===== config.mk =====
export PLATFORM = asap7
export DESIGN_NAME = preg_freelist
export DESIGN_NICKNAME = d
export VERILOG_FILES = /design/src/rtl/preg_freelist.sv
export SDC_FILE = /design/constraint.sdc
export NUM_CORES = 1
export LEC_CHECK = 0
export ABC_AREA = 0
export BUFFER_PORTS_ARGS = -buffer_cell BUFx2_ASAP7_75t_R
export CAP_MARGIN = 5
export CELL_PAD_IN_SITES_DETAIL_PLACEMENT = 0
export CELL_PAD_IN_SITES_GLOBAL_PLACEMENT = 1
export CORE_MARGIN = 1.5
export CORE_UTILIZATION = 44
export CORNER = TC
export CTS_CLUSTER_DIAMETER = 25
export DETAILED_ROUTE_END_ITERATION = 10
export PLACE_DENSITY_LB_ADDON = 0.3
export SYNTH_ARGS = -nofsm -noshare
export SYNTH_HDL_FRONTEND = slang
export SYNTH_SLANG_ARGS = --single-unit

===== constraint.sdc =====
# times in ps, capacitances in fF
create_clock -name clk -period 420 [get_ports clk]
set_clock_uncertainty 5 [all_clocks]
set_input_delay 42 -clock clk [delete_from_list [all_inputs] [get_ports clk]]
set_output_delay 42 -clock clk [all_outputs]
set_load 5 [all_outputs]

===== src/rtl/preg_freelist.sv =====
// Circular free list of physical register IDs for rename: compacted multi-port
// allocation from head, compacted multi-port return at tail.
module preg_freelist #(
  parameter  int PREG_NUM     = 64,
  parameter  int FETCH_WIDTH  = 2,
  parameter  int COMMIT_WIDTH = 2,
  localparam int PW           = $clog2(PREG_NUM)
) (
  input  logic                      clk,
  input  logic                      reset,
  input  logic                      flush,
  input  logic [FETCH_WIDTH-1:0]    alloc_req,
  output logic                      alloc_ready,
  input  logic                      alloc_fire,
  output logic [FETCH_WIDTH*PW-1:0] alloc_preg,
  input  logic [COMMIT_WIDTH-1:0]   free_valid,
  input  logic [COMMIT_WIDTH*PW-1:0] free_preg,
  output logic [PW:0]               free_count
);

  logic [PW-1:0] mem [PREG_NUM];
  logic [PW-1:0] head;
  logic [PW-1:0] tail;
  logic [PW:0]   count;

  logic [PW:0]   nalloc;
  logic [PW:0]   nfree;
  logic [PW-1:0] waddr [COMMIT_WIDTH];
  logic          fire_ok;
  logic [PW+1:0] count_next_wide;

  // Allocation: slot i reads the entry k(i) past head, k(i) = requests below i.
  always_comb begin
    logic [PW:0]   acc;
    logic [PW-1:0] ridx;
    acc        = '0;
    ridx       = '0;
    alloc_preg = '0;
    for (int unsigned i = 0; i < FETCH_WIDTH; i++) begin
      ridx = head + acc[PW-1:0];
      alloc_preg[i*PW +: PW] = mem[ridx];
      acc = acc + {{PW{1'b0}}, alloc_req[i]};
    end
    nalloc = acc;
  end

  // Free: valid slots are packed onto consecutive entries starting at tail.
  always_comb begin
    logic [PW:0] acc;
    acc = '0;
    for (int unsigned i = 0; i < COMMIT_WIDTH; i++) begin
      waddr[i] = tail + acc[PW-1:0];
      acc = acc + {{PW{1'b0}}, free_valid[i]};
    end
    nfree = acc;
  end

  assign alloc_ready = (count >= nalloc);
  assign free_count  = count;
  assign fire_ok     = alloc_fire && alloc_ready;

  always_comb begin
    count_next_wide = {1'b0, count} + {1'b0, nfree};
    if (fire_ok) count_next_wide = count_next_wide - {1'b0, nalloc};
  end

  always_ff @(posedge clk) begin
    if (reset || flush) begin
      for (int unsigned i = 0; i < PREG_NUM; i++) mem[i] <= PW'(i);
      head  <= '0;
      tail  <= '0;
      count <= (PW+1)'(PREG_NUM);
    end else begin
      for (int unsigned i = 0; i < COMMIT_WIDTH; i++)
        if (free_valid[i]) mem[waddr[i]] <= free_preg[i*PW +: PW];
      if (fire_ok) head <= head + nalloc[PW-1:0];
      tail  <= tail + nfree[PW-1:0];
      count <= count_next_wide[PW:0];
    end
  end

  a_fire_needs_ready : assert property (@(posedge clk) disable iff (reset || flush)
    alloc_fire |-> alloc_ready);

  a_no_double_free : assert property (@(posedge clk) disable iff (reset || flush)
    (!count_next_wide[PW+1] && (count_next_wide <= (PW+2)'(PREG_NUM))));

endmodule


===== asap7_excerpts/config.mk =====
# Some lines of asap7/config.mk
# The design's config.mk overrides what is set with ?=.
export DONT_USE_CELLS          = *x1p*_ASAP7* *xp*_ASAP7*
export DONT_USE_CELLS          += SDF* ICG*
export IO_PLACER_H             ?= M4
export IO_PLACER_V             ?= M5
export MIN_ROUTING_LAYER       ?= M2
export MIN_CLK_ROUTING_LAYER   ?= M4
export MAX_ROUTING_LAYER       ?= M7

===== asap7_excerpts/tech.lef =====
# Some lines of asap7/lef/asap7_tech_1x_201209.lef
LAYER M2
  TYPE ROUTING ;
  DIRECTION HORIZONTAL ;
  WIDTH 0.018 ;
  PITCH 0.045 0.036 ;
END M2
LAYER M3
  TYPE ROUTING ;
  DIRECTION VERTICAL ;
  PITCH 0.036 ;
  WIDTH 0.018 ;
END M3
LAYER M4
  TYPE ROUTING ;
  DIRECTION HORIZONTAL ;
  PITCH 0.048 ;
  WIDTH 0.024 ;
END M4
LAYER M5
  TYPE ROUTING ;
  DIRECTION VERTICAL ;
  PITCH 0.048 ;
  WIDTH 0.024 ;
END M5
LAYER M6
  TYPE ROUTING ;
  DIRECTION HORIZONTAL ;
  PITCH 0.064 ;
  WIDTH 0.032 ;
END M6
LAYER M7
  TYPE ROUTING ;
  DIRECTION VERTICAL ;
  PITCH 0.064 ;
  WIDTH 0.032 ;
  TYPE ROUTING ;
  DIRECTION VERTICAL ;
END M7
# Some lines of asap7/lef/asap7sc7p5t_28_R_1x_220121a.lef
SITE asap7sc7p5t
  CLASS CORE ;
  SIZE 0.054 BY 0.270 ;
END asap7sc7p5t

===== asap7_excerpts/setRC.tcl =====
# Some lines of asap7/setRC.tcl
# kohm/um and fF/um, for estimates until the routed wires are extracted.
set_layer_rc -layer M2 -resistance 4.62311E-02 -capacitance 1.84542E-01
set_layer_rc -layer M3 -resistance 3.63251E-02 -capacitance 1.53955E-01
set_layer_rc -layer M4 -resistance 2.03083E-02 -capacitance 1.89434E-01
set_layer_rc -layer M5 -resistance 1.93005E-02 -capacitance 1.71593E-01
set_layer_rc -layer M6 -resistance 1.18619E-02 -capacitance 1.76146E-01
set_layer_rc -layer M7 -resistance 1.25311E-02 -capacitance 1.47030E-01
set_wire_rc -signal -resistance 3.23151E-02 -capacitance 1.73323E-01
set_wire_rc -clock -resistance 5.13971E-02 -capacitance 1.44549E-01

===== asap7_excerpts/cells.lib =====
/* Parts of the Liberty data used for synthesis and timing (excerpt, values as in the source).
   Cells: for some kinds of gate, the type with the most instances after synthesis (run 1). It also
   covers part of the worst setup path after layout (run 1). Delay tables are given for some arcs of
   that path, cut to the rows and columns near its slews and loads. Of an arc's conditions, only
   those that set its delay on the path are kept. Further tables are examples, with their first few
   index points only. All files have the units and conditions of the first. Other cells, attributes
   and tables are omitted. */
/* asap7/lib/NLDM/asap7sc7p5t_AO_RVT_TT_nldm_211120.lib.gz */
library (asap7sc7p5t_AO_RVT_TT_nldm_211120) {
  delay_model : table_lookup;
  capacitive_load_unit (1,ff);
  leakage_power_unit : "1pW";
  time_unit : "1ps";
  voltage_unit : "1V";
  input_threshold_pct_fall : 50;
  input_threshold_pct_rise : 50;
  nom_temperature : 25;
  nom_voltage : 0.7;
  output_threshold_pct_fall : 50;
  output_threshold_pct_rise : 50;
  slew_lower_threshold_pct_fall : 10;
  slew_lower_threshold_pct_rise : 10;
  slew_upper_threshold_pct_fall : 90;
  slew_upper_threshold_pct_rise : 90;
  operating_conditions (PVT_0P7V_25C) {
    process : 1;
    temperature : 25;
    voltage : 0.7;
  }
  lu_table_template (delay_template_7x7_x1) {
    variable_1 : input_net_transition;
    variable_2 : total_output_net_capacitance;
  }
  cell (AO21x1_ASAP7_75t_R) {
    area : 0.08748;
    pin (Y) {
      direction : output;
      function : "(A1 * A2) + (B)";
      max_capacitance : 46.08;
      timing () {
        related_pin : "A2";
        timing_sense : positive_unate;
        timing_type : combinational;
        cell_fall (delay_template_7x7_x1) {
          index_1 ("5, 10, 20");
          index_2 ("0.72, 1.44, 2.88, 5.76");
          values ( \
            "18.8993, 21.9158, 27.1458, 36.7926", \
            "20.3209, 23.341, 28.467, 38.1198", \
            "23.3386, 26.3504, 31.5679, 41.2373" \
          );
        }
      }
      timing () {
        related_pin : "B";
        timing_sense : positive_unate;
        timing_type : combinational;
        when : "(!A1 * A2)";
        cell_fall (delay_template_7x7_x1) {
          index_1 ("10, 20");
          index_2 ("2.88, 5.76");
          values ( \
            "30.3734, 40.0511", \
            "32.9208, 42.6057" \
          );
        }
      }
    }
    pin (A1) {
      direction : input;
      capacitance : 0.556025;
    }
    pin (A2) {
      direction : input;
      capacitance : 0.57002;
    }
    pin (B) {
      direction : input;
      capacitance : 0.570737;
    }
  }
}
/* asap7/lib/NLDM/asap7sc7p5t_INVBUF_RVT_TT_nldm_220122.lib.gz */
library (asap7sc7p5t_INVBUF_RVT_TT_nldm_211120) {
  lu_table_template (delay_template_7x7_x1) {
    variable_1 : input_net_transition;
    variable_2 : total_output_net_capacitance;
  }
  cell (BUFx10_ASAP7_75t_R) {
    area : 0.20412;
    pin (Y) {
      direction : output;
      function : "A";
      max_capacitance : 368.64;
      timing () {
        related_pin : "A";
        timing_sense : positive_unate;
        timing_type : combinational;
        cell_fall (delay_template_7x7_x1) {
          index_1 ("20, 40, 80");
          index_2 ("11.52, 23.04, 46.08");
          values ( \
            "30.1376, 35.0221, 43.5095", \
            "37.1681, 42.0433, 50.4936", \
            "48.0645, 53.2207, 61.8474" \
          );
        }
      }
    }
    pin (A) {
      direction : input;
      capacitance : 1.20694;
    }
  }
  cell (BUFx2_ASAP7_75t_R) {
    area : 0.0729;
    leakage_power () {
      value : 136.426;
    }
    pin (Y) {
      direction : output;
      function : "A";
      max_capacitance : 92.16;
    }
    pin (A) {
      direction : input;
      capacitance : 0.534279;
    }
  }
  cell (INVx1_ASAP7_75t_R) {
    area : 0.04374;
    leakage_power () {
      value : 51.1588;
    }
    pin (Y) {
      direction : output;
      function : "!A";
      max_capacitance : 46.08;
    }
    pin (A) {
      direction : input;
      capacitance : 0.619928;
    }
  }
}
/* asap7/lib/NLDM/asap7sc7p5t_OA_RVT_TT_nldm_211120.lib.gz */
library (asap7sc7p5t_OA_RVT_TT_nldm_211120) {
  lu_table_template (delay_template_7x7_x1) {
    variable_1 : input_net_transition;
    variable_2 : total_output_net_capacitance;
  }
  cell (OA211x2_ASAP7_75t_R) {
    area : 0.11664;
    pin (Y) {
      direction : output;
      function : "(A1 * B * C) + (A2 * B * C)";
      max_capacitance : 92.16;
      timing () {
        related_pin : "B";
        timing_sense : positive_unate;
        timing_type : combinational;
        when : "(A1 * A2 * C)";
        cell_fall (delay_template_7x7_x1) {
          index_1 ("10, 20");
          index_2 ("1.44, 2.88, 5.76");
          values ( \
            "36.8354, 40.8781, 47.2683", \
            "40.1358, 44.159, 50.5925" \
          );
        }
      }
    }
    pin (A1) {
      direction : input;
      capacitance : 0.488092;
    }
    pin (A2) {
      direction : input;
      capacitance : 0.516908;
    }
    pin (B) {
      direction : input;
      capacitance : 0.393812;
    }
    pin (C) {
      direction : input;
      capacitance : 0.404454;
    }
  }
}
/* asap7/lib/NLDM/asap7sc7p5t_SEQ_RVT_TT_nldm_220123.lib */
library (asap7sc7p5t_SEQ_RVT_TT_nldm_220123) {
  lu_table_template (delay_template_7x7) {
    variable_1 : input_net_transition;
    variable_2 : total_output_net_capacitance;
  }
  power_lut_template (passive_power_template_7x1) {
    variable_1 : input_transition_time;
  }
  cell (DFFHQNx1_ASAP7_75t_R) {
    area : 0.2916;
    leakage_power () {
      value : 229.737;
    }
    pin (QN) {
      direction : output;
      function : "IQN";
      max_capacitance : 46.08;
    }
    pin (CLK) {
      direction : input;
      capacitance : 0.474736;
      internal_power () {
        when : "(!D * !QN)";
        fall_power (passive_power_template_7x1) {
          index_1 ("5, 10");
          values ( \
            "0.573837, 0.570405" \
          );
        }
      }
    }
    pin (D) {
      direction : input;
      capacitance : 0.558822;
    }
    ff (IQN,IQNN) {
      clocked_on : "CLK";
      next_state : "!D";
    }
  }
  cell (DFFHQNx3_ASAP7_75t_R) {
    area : 0.32076;
    pin (QN) {
      direction : output;
      function : "IQN";
      max_capacitance : 92.16;
      timing () {
        related_pin : "CLK";
        timing_sense : non_unate;
        timing_type : rising_edge;
        cell_fall (delay_template_7x7) {
          index_1 ("5, 10, 20");
          index_2 ("2.88, 5.76");
          values ( \
            "70.5697, 78.444", \
            "72.3184, 80.1993", \
            "75.6469, 83.527" \
          );
        }
      }
    }
    pin (CLK) {
      direction : input;
      capacitance : 0.475262;
    }
    pin (D) {
      direction : input;
      capacitance : 0.55868;
    }
    ff (IQN,IQNN) {
      clocked_on : "CLK";
      next_state : "!D";
    }
  }
}
/* asap7/lib/NLDM/asap7sc7p5t_SIMPLE_RVT_TT_nldm_211120.lib.gz */
library (asap7sc7p5t_SIMPLE_RVT_TT_nldm_211120) {
  lu_table_template (delay_template_7x7_x1) {
    variable_1 : input_net_transition;
    variable_2 : total_output_net_capacitance;
  }
  cell (NAND2x1_ASAP7_75t_R) {
    area : 0.08748;
    leakage_power () {
      value : 91.2355;
    }
    pin (Y) {
      direction : output;
      function : "(!A) + (!B)";
      max_capacitance : 46.08;
    }
    pin (A) {
      direction : input;
      capacitance : 0.990183;
    }
    pin (B) {
      direction : input;
      capacitance : 0.990331;
    }
  }
  cell (OR3x1_ASAP7_75t_R) {
    area : 0.08748;
    pin (Y) {
      direction : output;
      function : "(A) + (B) + (C)";
      max_capacitance : 46.08;
      timing () {
        related_pin : "B";
        timing_sense : positive_unate;
        timing_type : combinational;
        cell_fall (delay_template_7x7_x1) {
          index_1 ("10, 20");
          index_2 ("0.72, 1.44, 2.88");
          values ( \
            "28.5706, 32.1562, 38.094", \
            "30.9661, 34.5532, 40.4876" \
          );
        }
      }
    }
    pin (A) {
      direction : input;
      capacitance : 0.591509;
    }
    pin (B) {
      direction : input;
      capacitance : 0.553062;
    }
    pin (C) {
      direction : input;
      capacitance : 0.553348;
    }
  }
}

Word level (Yosys, flattened, before mapping) --
Memories as Yosys holds them, arrays and structs flattened. A register that Yosys moved wholly into a read port is not among the register bits. Cells that the tools add are included.
Storage, ports and cells: register bits 19, bits in writable memories 384, input bits 20, output and inout bits 20, logic and storage cells 34, memories kept 1
Cells by class: $add $sub $neg 8, $lt $le $gt $ge 1, mux-type cells 17, reduce and logical (&&, ||, !) cells 4
Memories:
- mem | words 64, bits a word 6, read ports 2, clocked after memory_dff 1, wr ports 64, RTL line 21 | logic [PW-1:0] mem [PREG_NUM];
Operator list (count):
- 6-bit 2-to-1 mux | 6
- 6-bit by 1-bit adder with 6-bit output | 2
- 6-bit by 2-bit adder with 6-bit output | 2
- 6-bit OR reduction | 2
- 1-bit 2-to-1 mux | 10
- 7-bit by 2-bit adder with 7-bit output | 1
- 7-bit by 2-bit greater-or-equal comparator with 1-bit output | 1
- 7-bit 2-to-1 mux | 1
- 7-bit by 2-bit subtractor with 7-bit output | 1
- 1-bit by 1-bit adder with 2-bit output | 2
- 1-bit logical AND | 1
- 1-bit logical OR | 1

Longest topological paths before layout --
Gate-level depths: netlist (run 1).
depth in word-level cells 5, gate-level depth with buffers 11, mapped depth without buffers 9

Least setup slack after synthesis (run 1) --
No wires, ideal clock.
path kind register to output, start point register head[0], end point output alloc_preg[6], arrival time 342.5 ps, required time 373.0 ps, slack 30.5 ps, stages on the path, launching flop included 10, path buffers 2, path through DFFHQNx1 > INVx1 > AO21x1 > BUFx2 > BUFx3 > AO21x1 > OA211x2 > OA33x2 > AO21x1 > AO22x2
Between the ends: cells in the longest elaborated chain, start to end 2
RTL lines:
- start: declaration | RTL line 22 | logic [PW-1:0] head;
- start signal: assignment | RTL line 76 | if (fire_ok) head <= head + nalloc[PW-1:0];
- 6-bit by 1-bit adder with 6-bit output | RTL line 40 | ridx = head + acc[PW-1:0];
- memory 64 x 6 bit
- end: declaration | RTL line 15 | output logic [FETCH_WIDTH*PW-1:0] alloc_preg,
No other way between the ends.

Cells and area after synthesis (run 1), for the excerpt's cell types --
Instances and area:
- DFFHQNx1 | count 409, total area 119.264 sq um
- INVx1 | count 370, total area 16.184 sq um
- BUFx2 | count 319, total area 23.255 sq um
- NAND2x1 | count 309, total area 27.031 sq um
- AO21x1 | count 295, total area 25.807 sq um
- OA211x2 | count 268, total area 31.260 sq um
- OR3x1 | count 145, total area 12.685 sq um
- other types (42) | count 1312, total area 166.868 sq um
- total | count 3427, total area 422.353 sq um

Slew, load and delay along the final worst setup path (run 1) --
Loads are pin plus wire capacitance. Wire resistance can move a delay away from a plain table lookup.
Start of the path: path kind register to output, launch clock arrival 101.0 ps
Arcs:
- DFFHQNx3 | pins CLK->QN, edges rise->fall, input wire delay 0.0 ps, slew at the input 16.6 ps, fanout 3, load capacitance 5.16 fF, arc delay 80.6 ps, arrival at the output 181.7 ps
- BUFx6f | pins A->Y, edges fall->fall, input wire delay 0.1 ps, slew at the input 38.7 ps, fanout 5, load capacitance 9.54 fF, arc delay 30.2 ps, arrival at the output 212.0 ps
- BUFx10 | pins A->Y, edges fall->fall, input wire delay 4.3 ps, slew at the input 22.5 ps, fanout 39, load capacitance 34.62 fF, arc delay 31.7 ps, arrival at the output 248.0 ps
- OA211x2 | pins A2->Y, edges fall->fall, input wire delay 19.1 ps, slew at the input 68.6 ps, fanout 1, load capacitance 0.65 fF, arc delay 48.0 ps, arrival at the output 315.0 ps
- OR3x1 | pins B->Y, edges fall->fall, input wire delay 0.0 ps, slew at the input 12.8 ps, fanout 1, load capacitance 1.57 fF, arc delay 33.3 ps, arrival at the output 348.3 ps
- OA211x2 | pins B->Y, edges fall->fall, input wire delay 0.4 ps, slew at the input 18.9 ps, fanout 1, load capacitance 0.65 fF, arc delay 37.5 ps, arrival at the output 386.2 ps
- AO21x1 | pins B->Y, edges fall->fall, input wire delay 0.0 ps, slew at the input 13.4 ps, fanout 1, load capacitance 3.13 fF, arc delay 31.8 ps, arrival at the output 418.1 ps
- OA21x2 | pins A2->Y, edges fall->fall, input wire delay 0.7 ps, slew at the input 27.3 ps, fanout 1, load capacitance 0.98 fF, arc delay 29.3 ps, arrival at the output 448.1 ps
- AO21x1 | pins A2->Y, edges fall->fall, input wire delay 0.1 ps, slew at the input 10.1 ps, fanout 1, load capacitance 2.11 fF, arc delay 25.5 ps, arrival at the output 473.7 ps
- BUFx3 | pins A->Y, edges fall->fall, input wire delay 0.6 ps, slew at the input 20.3 ps, fanout 1, load capacitance 5.28 fF, arc delay 27.1 ps, arrival at the output 501.4 ps
End of the path: arrival time 502.0 ps, required time 373.0 ps, slack -129.0 ps

==> results.cfg, run 1 <==
[timing]
tns_ps = -1419
worstMarginPinSlew_ps = 222
max-slew-margin-rel_pct = 30.6
drv_slew = 0
rsz0062_at_grt = yes
fin_crit_sh_pct = 131
hold_slack_ps = 3.39
hold_viol = 0
fin_ws_ps = -129
period_needed_ps = 549
setup_viol = 12
fmax_mhz = 1820

[final_layout]
final_nets = 3424
n_fill_cell = 4768
layout_commonest_cell = DFFHQNx1
fin_util_pct = 47.1
areaGrowthSynthToFinish_pct = 6.29
drive_gt1_share_pct = 39.3
final_cell_mix = DFFHQNx1, INVx1, NAND2x1
diodes = 0
instances_no_fill = 3702

[die]
row_count = 114
die_x_microns = 34.0
core_sq_um = 952
die_h_microns = 34.0
io_pins = 40
die_area_sq_um = 1150
start_util_pct = 44.3

[synth]
syn_inst = 3427
synth_cell_type_count = 49
synth.area.top_cells = DFFHQNx1, OA222x2, OA211x2, NAND2x1, AO21x1
syn_nets = 3450
yosysWarnings = 1
async_reset_ff_share_pct = 0
syn_area_per_cell_sq_um = 0.123
yosys_register_bits = 409
synth_top_area_share_pct = 28.2
yosysSeqAreaShare_pct = 28.2
synth_area_sq_um = 422
yosys.area.top_type = DFFHQNx1
synth_ff_type = DFFHQNx1

[drt]
wire_per_inst_microns = 4.37
vias = 38800
dr_wl_m4_microns = 2820
m2_length_microns = 5030
wirelength_microns = 16200
route.m3.wl_microns = 7560
ant_nets = 0
drc = 0
drt_iter0_drc = 1420
dr.pass1.iters = 5
avgViaCountPerCell = 10.5

[global_route]
gr-total-overflow = 0
grt_pass1_wl_microns = 21900
grt_pass1_vias = 32200
grt_max_degree = 57
grt_usage_pct = 15.8

[flow_run]
drv_cap = 0

[critical_path]
endpoint_kind = output pin
start_kind = flip-flop
crit_required_ps = 373
crit_fanout = 39
critical_path_class = flip-flop to output pin
crit_arrival_ps = 502

[place]
post-place-ws_ps = -18.3
dp_hpwl_microns = 11000
gp_congestion = 0.675
placed_cells = 3627
port_buffers = 39

[clock_network]
clock_latency_ps = 104
clkTransAtPathRegs_ps = 17
clock_sink_count = 409
numCtsBuffers = 26
clockBufferDepth = 3
cts_root_buffer = BUFx8
cts_max_level = 1
cts_tree = built

[outcome]
status = complete, but fails checks
violations = negative setup slack

[worst_hold_path]
hold_class = primary input to flip-flop

[pwr]
power_leakage_nw = 477
ir_drop_mv = 4.42
power_density_nw_per_um2 = 5820
==> worst paths after layout <==
kind | end | slack (ps) | from | cells after the start
setup / recovery | alloc_preg[0] | -129 | flip-flop | 9
hold / removal | mem[60][3]$_DFFE_PP_ | 3 | free_preg[9] | 2
setup reg to reg | mem[28][4]$_DFFE_PP_ | 8 | tail[1]$_SDFF_PP0_ | 7
hold reg to reg | mem[14][0]$_DFFE_PP_ | 56 | mem[14][0]$_DFFE_PP_ | 1
==> cell type report <==
cell class                      instances  area, sq um  share of cell area (%)
Sequential cell                       409          119                    26.6
Clock buffer                           40         10.9                    2.43
Multi-Input combinational cell       2287          260                    57.9
Clock inverter                          3        0.262                  0.0585
Tap cell                              286         8.34                    1.86
Timing Repair Buffer                  305         33.8                    7.52
Inverter                              372         16.3                    3.64
==> logic make-up (layout without fill, tap and decap cells) <==
| logic type | count (synthesis) | after routing | share of synthesized area, % |
|---|---|---|---|
| fa+ha+maj | 5 | 5 | 0.207 |
| simple gates | 925 | 926 | 19.8 |
| compound gates | 1337 | 1337 | 40.7 |
| xor+xnor | 19 | 19 | 0.721 |
| buf+inv | 732 | 720 | 10.3 |
| flops | 409 | 409 | 28.2 |
==> Yosys cell counts, drive strengths merged, types with 26 or more instances <==
library cell  instances
AND2                200
AND3                107
AND4                 26
AO21                295
AO221                95
AO222                87
AO32                 38
AOI21                95
BUF                 360
DFFHQN              409
INV                 372
NAND2               311
NOR2                 53
OA21                 86
OA211               268
OA222               192
OAI22                51
OR2                  49
OR3                 147
==> per-stage QoR <==
stage	area (sq um)	power, W
detailed placement	432	0.00162
global placement	432	0.00162
CTS	447	0.00259
floorplan	422	0.00152
global route	449	0.00264
finish	449	0.00261
==> critical path, stage by stage (launching register included) <==
cell      delay (ps)
DFFHQNx3          81
BUFx6f            30
BUFx10            32
OA211x2           48
OR3x1             33
OA211x2           38
AO21x1            32
OA21x2            29
AO21x1            26
BUFx3             27
==> timing repair <==
action | in CTS | in global routing
endpoints found under the hold margin | 9 | 0
cloned | 10 | 2
setup buffers | 6 | 8
pin swaps | 10 | 12
resized for setup | 55 | 20
endpoints found under the setup margin | 12 | 12
hold buffers | 7 | 0
==> registers in the layout, summed over array words and instances, names as in the netlist, named ones only <==
| name | count |
|---|---|
| mem | 384 |
| free_count | 7 |
| head | 6 |
| tail | 6 |
==> routing by layer <==
layer  GRT usage, %  up-vias  share of wire, %
M1                -    12800                 -
M3             31.9     4364                47
M2             34.2    21000                31
M7            0.414        -              0.19
M4             6.68      567                17
M6            0.319        6              0.29
M5             3.89       34               4.2
==> power by group <==
part	switching, W	internal [W]	total (W)
clock	0.000454	0.000550	0.00100
combinational	0.000259	0.000184	0.000443
sequential	0.00000641	0.00116	0.00117
Power figures use the tool's default switching activity.
==> run 2, diff against run 1 <==
--- a/config.mk
+++ b/config.mk
@@ -5,16 +5,17 @@
 export SDC_FILE = /design/constraint.sdc
 export NUM_CORES = 1
 export LEC_CHECK = 0
-export ABC_AREA = 0
+export ABC_AREA = 1
 export BUFFER_PORTS_ARGS = -buffer_cell BUFx2_ASAP7_75t_R
 export CAP_MARGIN = 5
 export CELL_PAD_IN_SITES_DETAIL_PLACEMENT = 0
 export CELL_PAD_IN_SITES_GLOBAL_PLACEMENT = 1
-export CORE_MARGIN = 1.5
+export CORE_MARGIN = 0.75
 export CORE_UTILIZATION = 44
 export CORNER = TC
 export CTS_CLUSTER_DIAMETER = 25
 export DETAILED_ROUTE_END_ITERATION = 10
+export GPL_TIMING_DRIVEN = 1
 export PLACE_DENSITY_LB_ADDON = 0.3
 export SYNTH_ARGS = -nofsm -noshare
 export SYNTH_HDL_FRONTEND = slang
==> results.cfg, run 2 <==
[synth]
synth_area_sq_um = 472
synth_top_area_share_pct = 25.3
synth_common_cells = AOI21x1, OAI21x1, NAND2x1
synth_ff_type = DFFHQNx1
yosysWarnings = 1
yosys_register_bits = 409
syn_nets = 4077
yosysMostFrequentCell = AOI21x1
syn_inst = 4054
syn_area_per_cell_sq_um = 0.116
synth_cell_type_count = 34
async_reset_ff_share_pct = 0
yosysSeqAreaShare_pct = 25.3
synth.area.top_cells = DFFHQNx1, AOI21x1, OAI21x1, NAND2x1, NOR2x1
yosys.area.top_type = DFFHQNx1

[critical_path]
cp_common_cell = OAI21x1
crit_arrival_ps = 492
slowest_delay_ps = 61
crit_chain = BUFx3 -> NAND2x2 -> NAND2x2 -> BUFx12f -> NOR2x1 -> OAI21x1 -> AOI21x1 -> OAI21x1 -> AOI21x1 -> OAI21x1 -> NAND2x1 -> BUFx3
slowest_stage = DFFHQNx1
critical_path_class = flip-flop to output pin
endpoint_kind = output pin
start_kind = flip-flop
crit_required_ps = 373
crit_fanout = 42

[drt]
drc = 0
wirelength_microns = 16900
route.m3.wl_microns = 7970
ant_nets = 0
drt_iter0_drc = 812
dr_wl_m4_microns = 2390
vias = 39700
avgViaCountPerCell = 8.99
dr.pass1.iters = 5
wire_per_inst_microns = 3.83
m2_length_microns = 6100

[place]
post-place-ws_ps = -2.03
gp_congestion = 0.645
dp_hpwl_microns = 11100
port_buffers = 39
placed_cell_area_sq_um = 485

[timing]
hold_viol = 0
period_needed_ps = 539
setup_viol = 12
drv_slew = 0
fin_crit_sh_pct = 128
rsz0062_at_grt = yes
worstMarginPinSlew_ps = 302
fmax_mhz = 1860
fin_ws_ps = -119
max-slew-margin-rel_pct = 5.55

[die]
die_x_microns = 34.2
io_pins = 40
core_sq_um = 1070
die_area_sq_um = 1170
die_h_microns = 34.2
row_count = 121
start_util_pct = 44.1

[clock_network]
cts_tree = built
numCtsBuffers = 26
clock_latency_ps = 106
clkTransAtPathRegs_ps = 17
cts_max_level = 1
cts_root_buffer = BUFx8
clock_sink_count = 409
clockBufferDepth = 3

[global_route]
gr-total-overflow = 0
grt_max_degree = 57
grt_pass1_wl_microns = 22900
grt_usage_pct = 16.5
grt_pass1_vias = 32700

[outcome]
violations = negative setup slack
status = complete, but fails checks

[final_layout]
final_cell_mix = AOI21x1, OAI21x1, NAND2x1
final_nets = 4119
fin_util_pct = 48.0
finish.instance_area_sq_um = 513
diodes = 0
layout_commonest_cell = AOI21x1
top_register = mem
largest_reg_flops = 384
drive_gt1_share_pct = 19.4
areaGrowthSynthToFinish_pct = 8.73

[pwr]
power_leakage_nw = 526
ir_drop_mv = 4.00
total_power_w = 0.00274
power_density_nw_per_um2 = 5350

[worst_hold_path]
hold_class = primary input to flip-flop

[flow_run]
drv_cap = 0
==> run 2: metrics by stage <==
step	hold WS, ps	setup TNS (ps)	cells
floorplan	49.0	0	4054
global placement	51.3	-0.560	4281
detailed placement	51.7	-11.2	4281
CTS	0.855	-1058	4388
global route	4.20	-1274	4418
finish	5.70	-1170	4418
==> run 2: repair_timing <==
| item | 4_1_cts | 5_1_grt |
|---|---|---|
| cloned | 18 | 12 |
| hold endpoints to repair | 37 | 1 |
| endpoints found under the setup margin | 12 | 40 |
| resized for setup | 118 | 58 |
| hold buffers | 15 | 1 |
| setup buffers | 28 | 21 |
| pin swaps | 32 | 47 |
==> run 2: final timing paths <==
check                       startpoint              endpoint  slack (ps)  depth (start not counted)
setup / recovery  head[0]$_SDFFE_PP0P_         alloc_preg[6]        -119                         12
hold / removal            free_preg[8]  mem[41][2]$_DFFE_PP_           6                          4
setup reg to reg    tail[2]$_SDFF_PP0_   mem[2][5]$_DFFE_PP_        0.08                          9
hold reg to reg   mem[41][2]$_DFFE_PP_  mem[41][2]$_DFFE_PP_          52                          1
==> run 2: kinds of logic (layout without fill, tap and decap cells) <==
| family | Yosys count | after routing | share of synthesized area, % |
|---|---|---|---|
| and+or+nand+nor | 1307 | 1307 | 24.7 |
| buffers and inverters | 594 | 654 | 7.95 |
| DFF | 409 | 409 | 25.3 |
| adders and majority gates | 3 | 3 | 0.130 |
| xor gates and xnor gates | 21 | 22 | 0.714 |
| AOI/OAI and AO/OA | 1720 | 1720 | 41.2 |
==> run 2: worst max-delay path: cells and delay by family (launching register included) <==
| kind | cells | cell delay [ps] |
|---|---|---|
| buffers and inverters | 3 | 90 |
| flip-flops | 1 | 61 |
| AND/OR/NAND/NOR | 4 | 99 |
| AO/OA/AOI/OAI | 5 | 86 |
==> run 2: routing by layer <==
metal / up-vias / GRT usage [%] / share of wire [%]
M6: 4 / 0.221 / 0.15
M2: 22400 / 39.1 / 36
M3: 3223 / 32.8 / 47
M7: - / 0 / 0.018
M1: 13800 / - / -
M4: 290 / 5.68 / 14
M5: 14 / 2.65 / 2.5
==> run 2: area by class of cell <==
| class | count | area [sq um] |
|---|---|---|
| well taps | 303 | 8.84 |
| clock inverters | 3 | 0.277 |
| flip-flops and latches | 409 | 119 |
| repair inverters | 2 | 0.408 |
| fillers | 5913 | 556 |
| multi-input cells | 3052 | 316 |
| clock buffers | 44 | 9.90 |
| repair buffers | 352 | 46.2 |
| inverters | 253 | 11.8 |
==> run 2: where the power goes <==
group	switching, W	total (W)	internal (W)
clock	0.000451	0.000932	0.000481
sequential	0.0000180	0.00118	0.00117
combinational	0.000399	0.000626	0.000227
total	0.000868	0.00274	0.00187
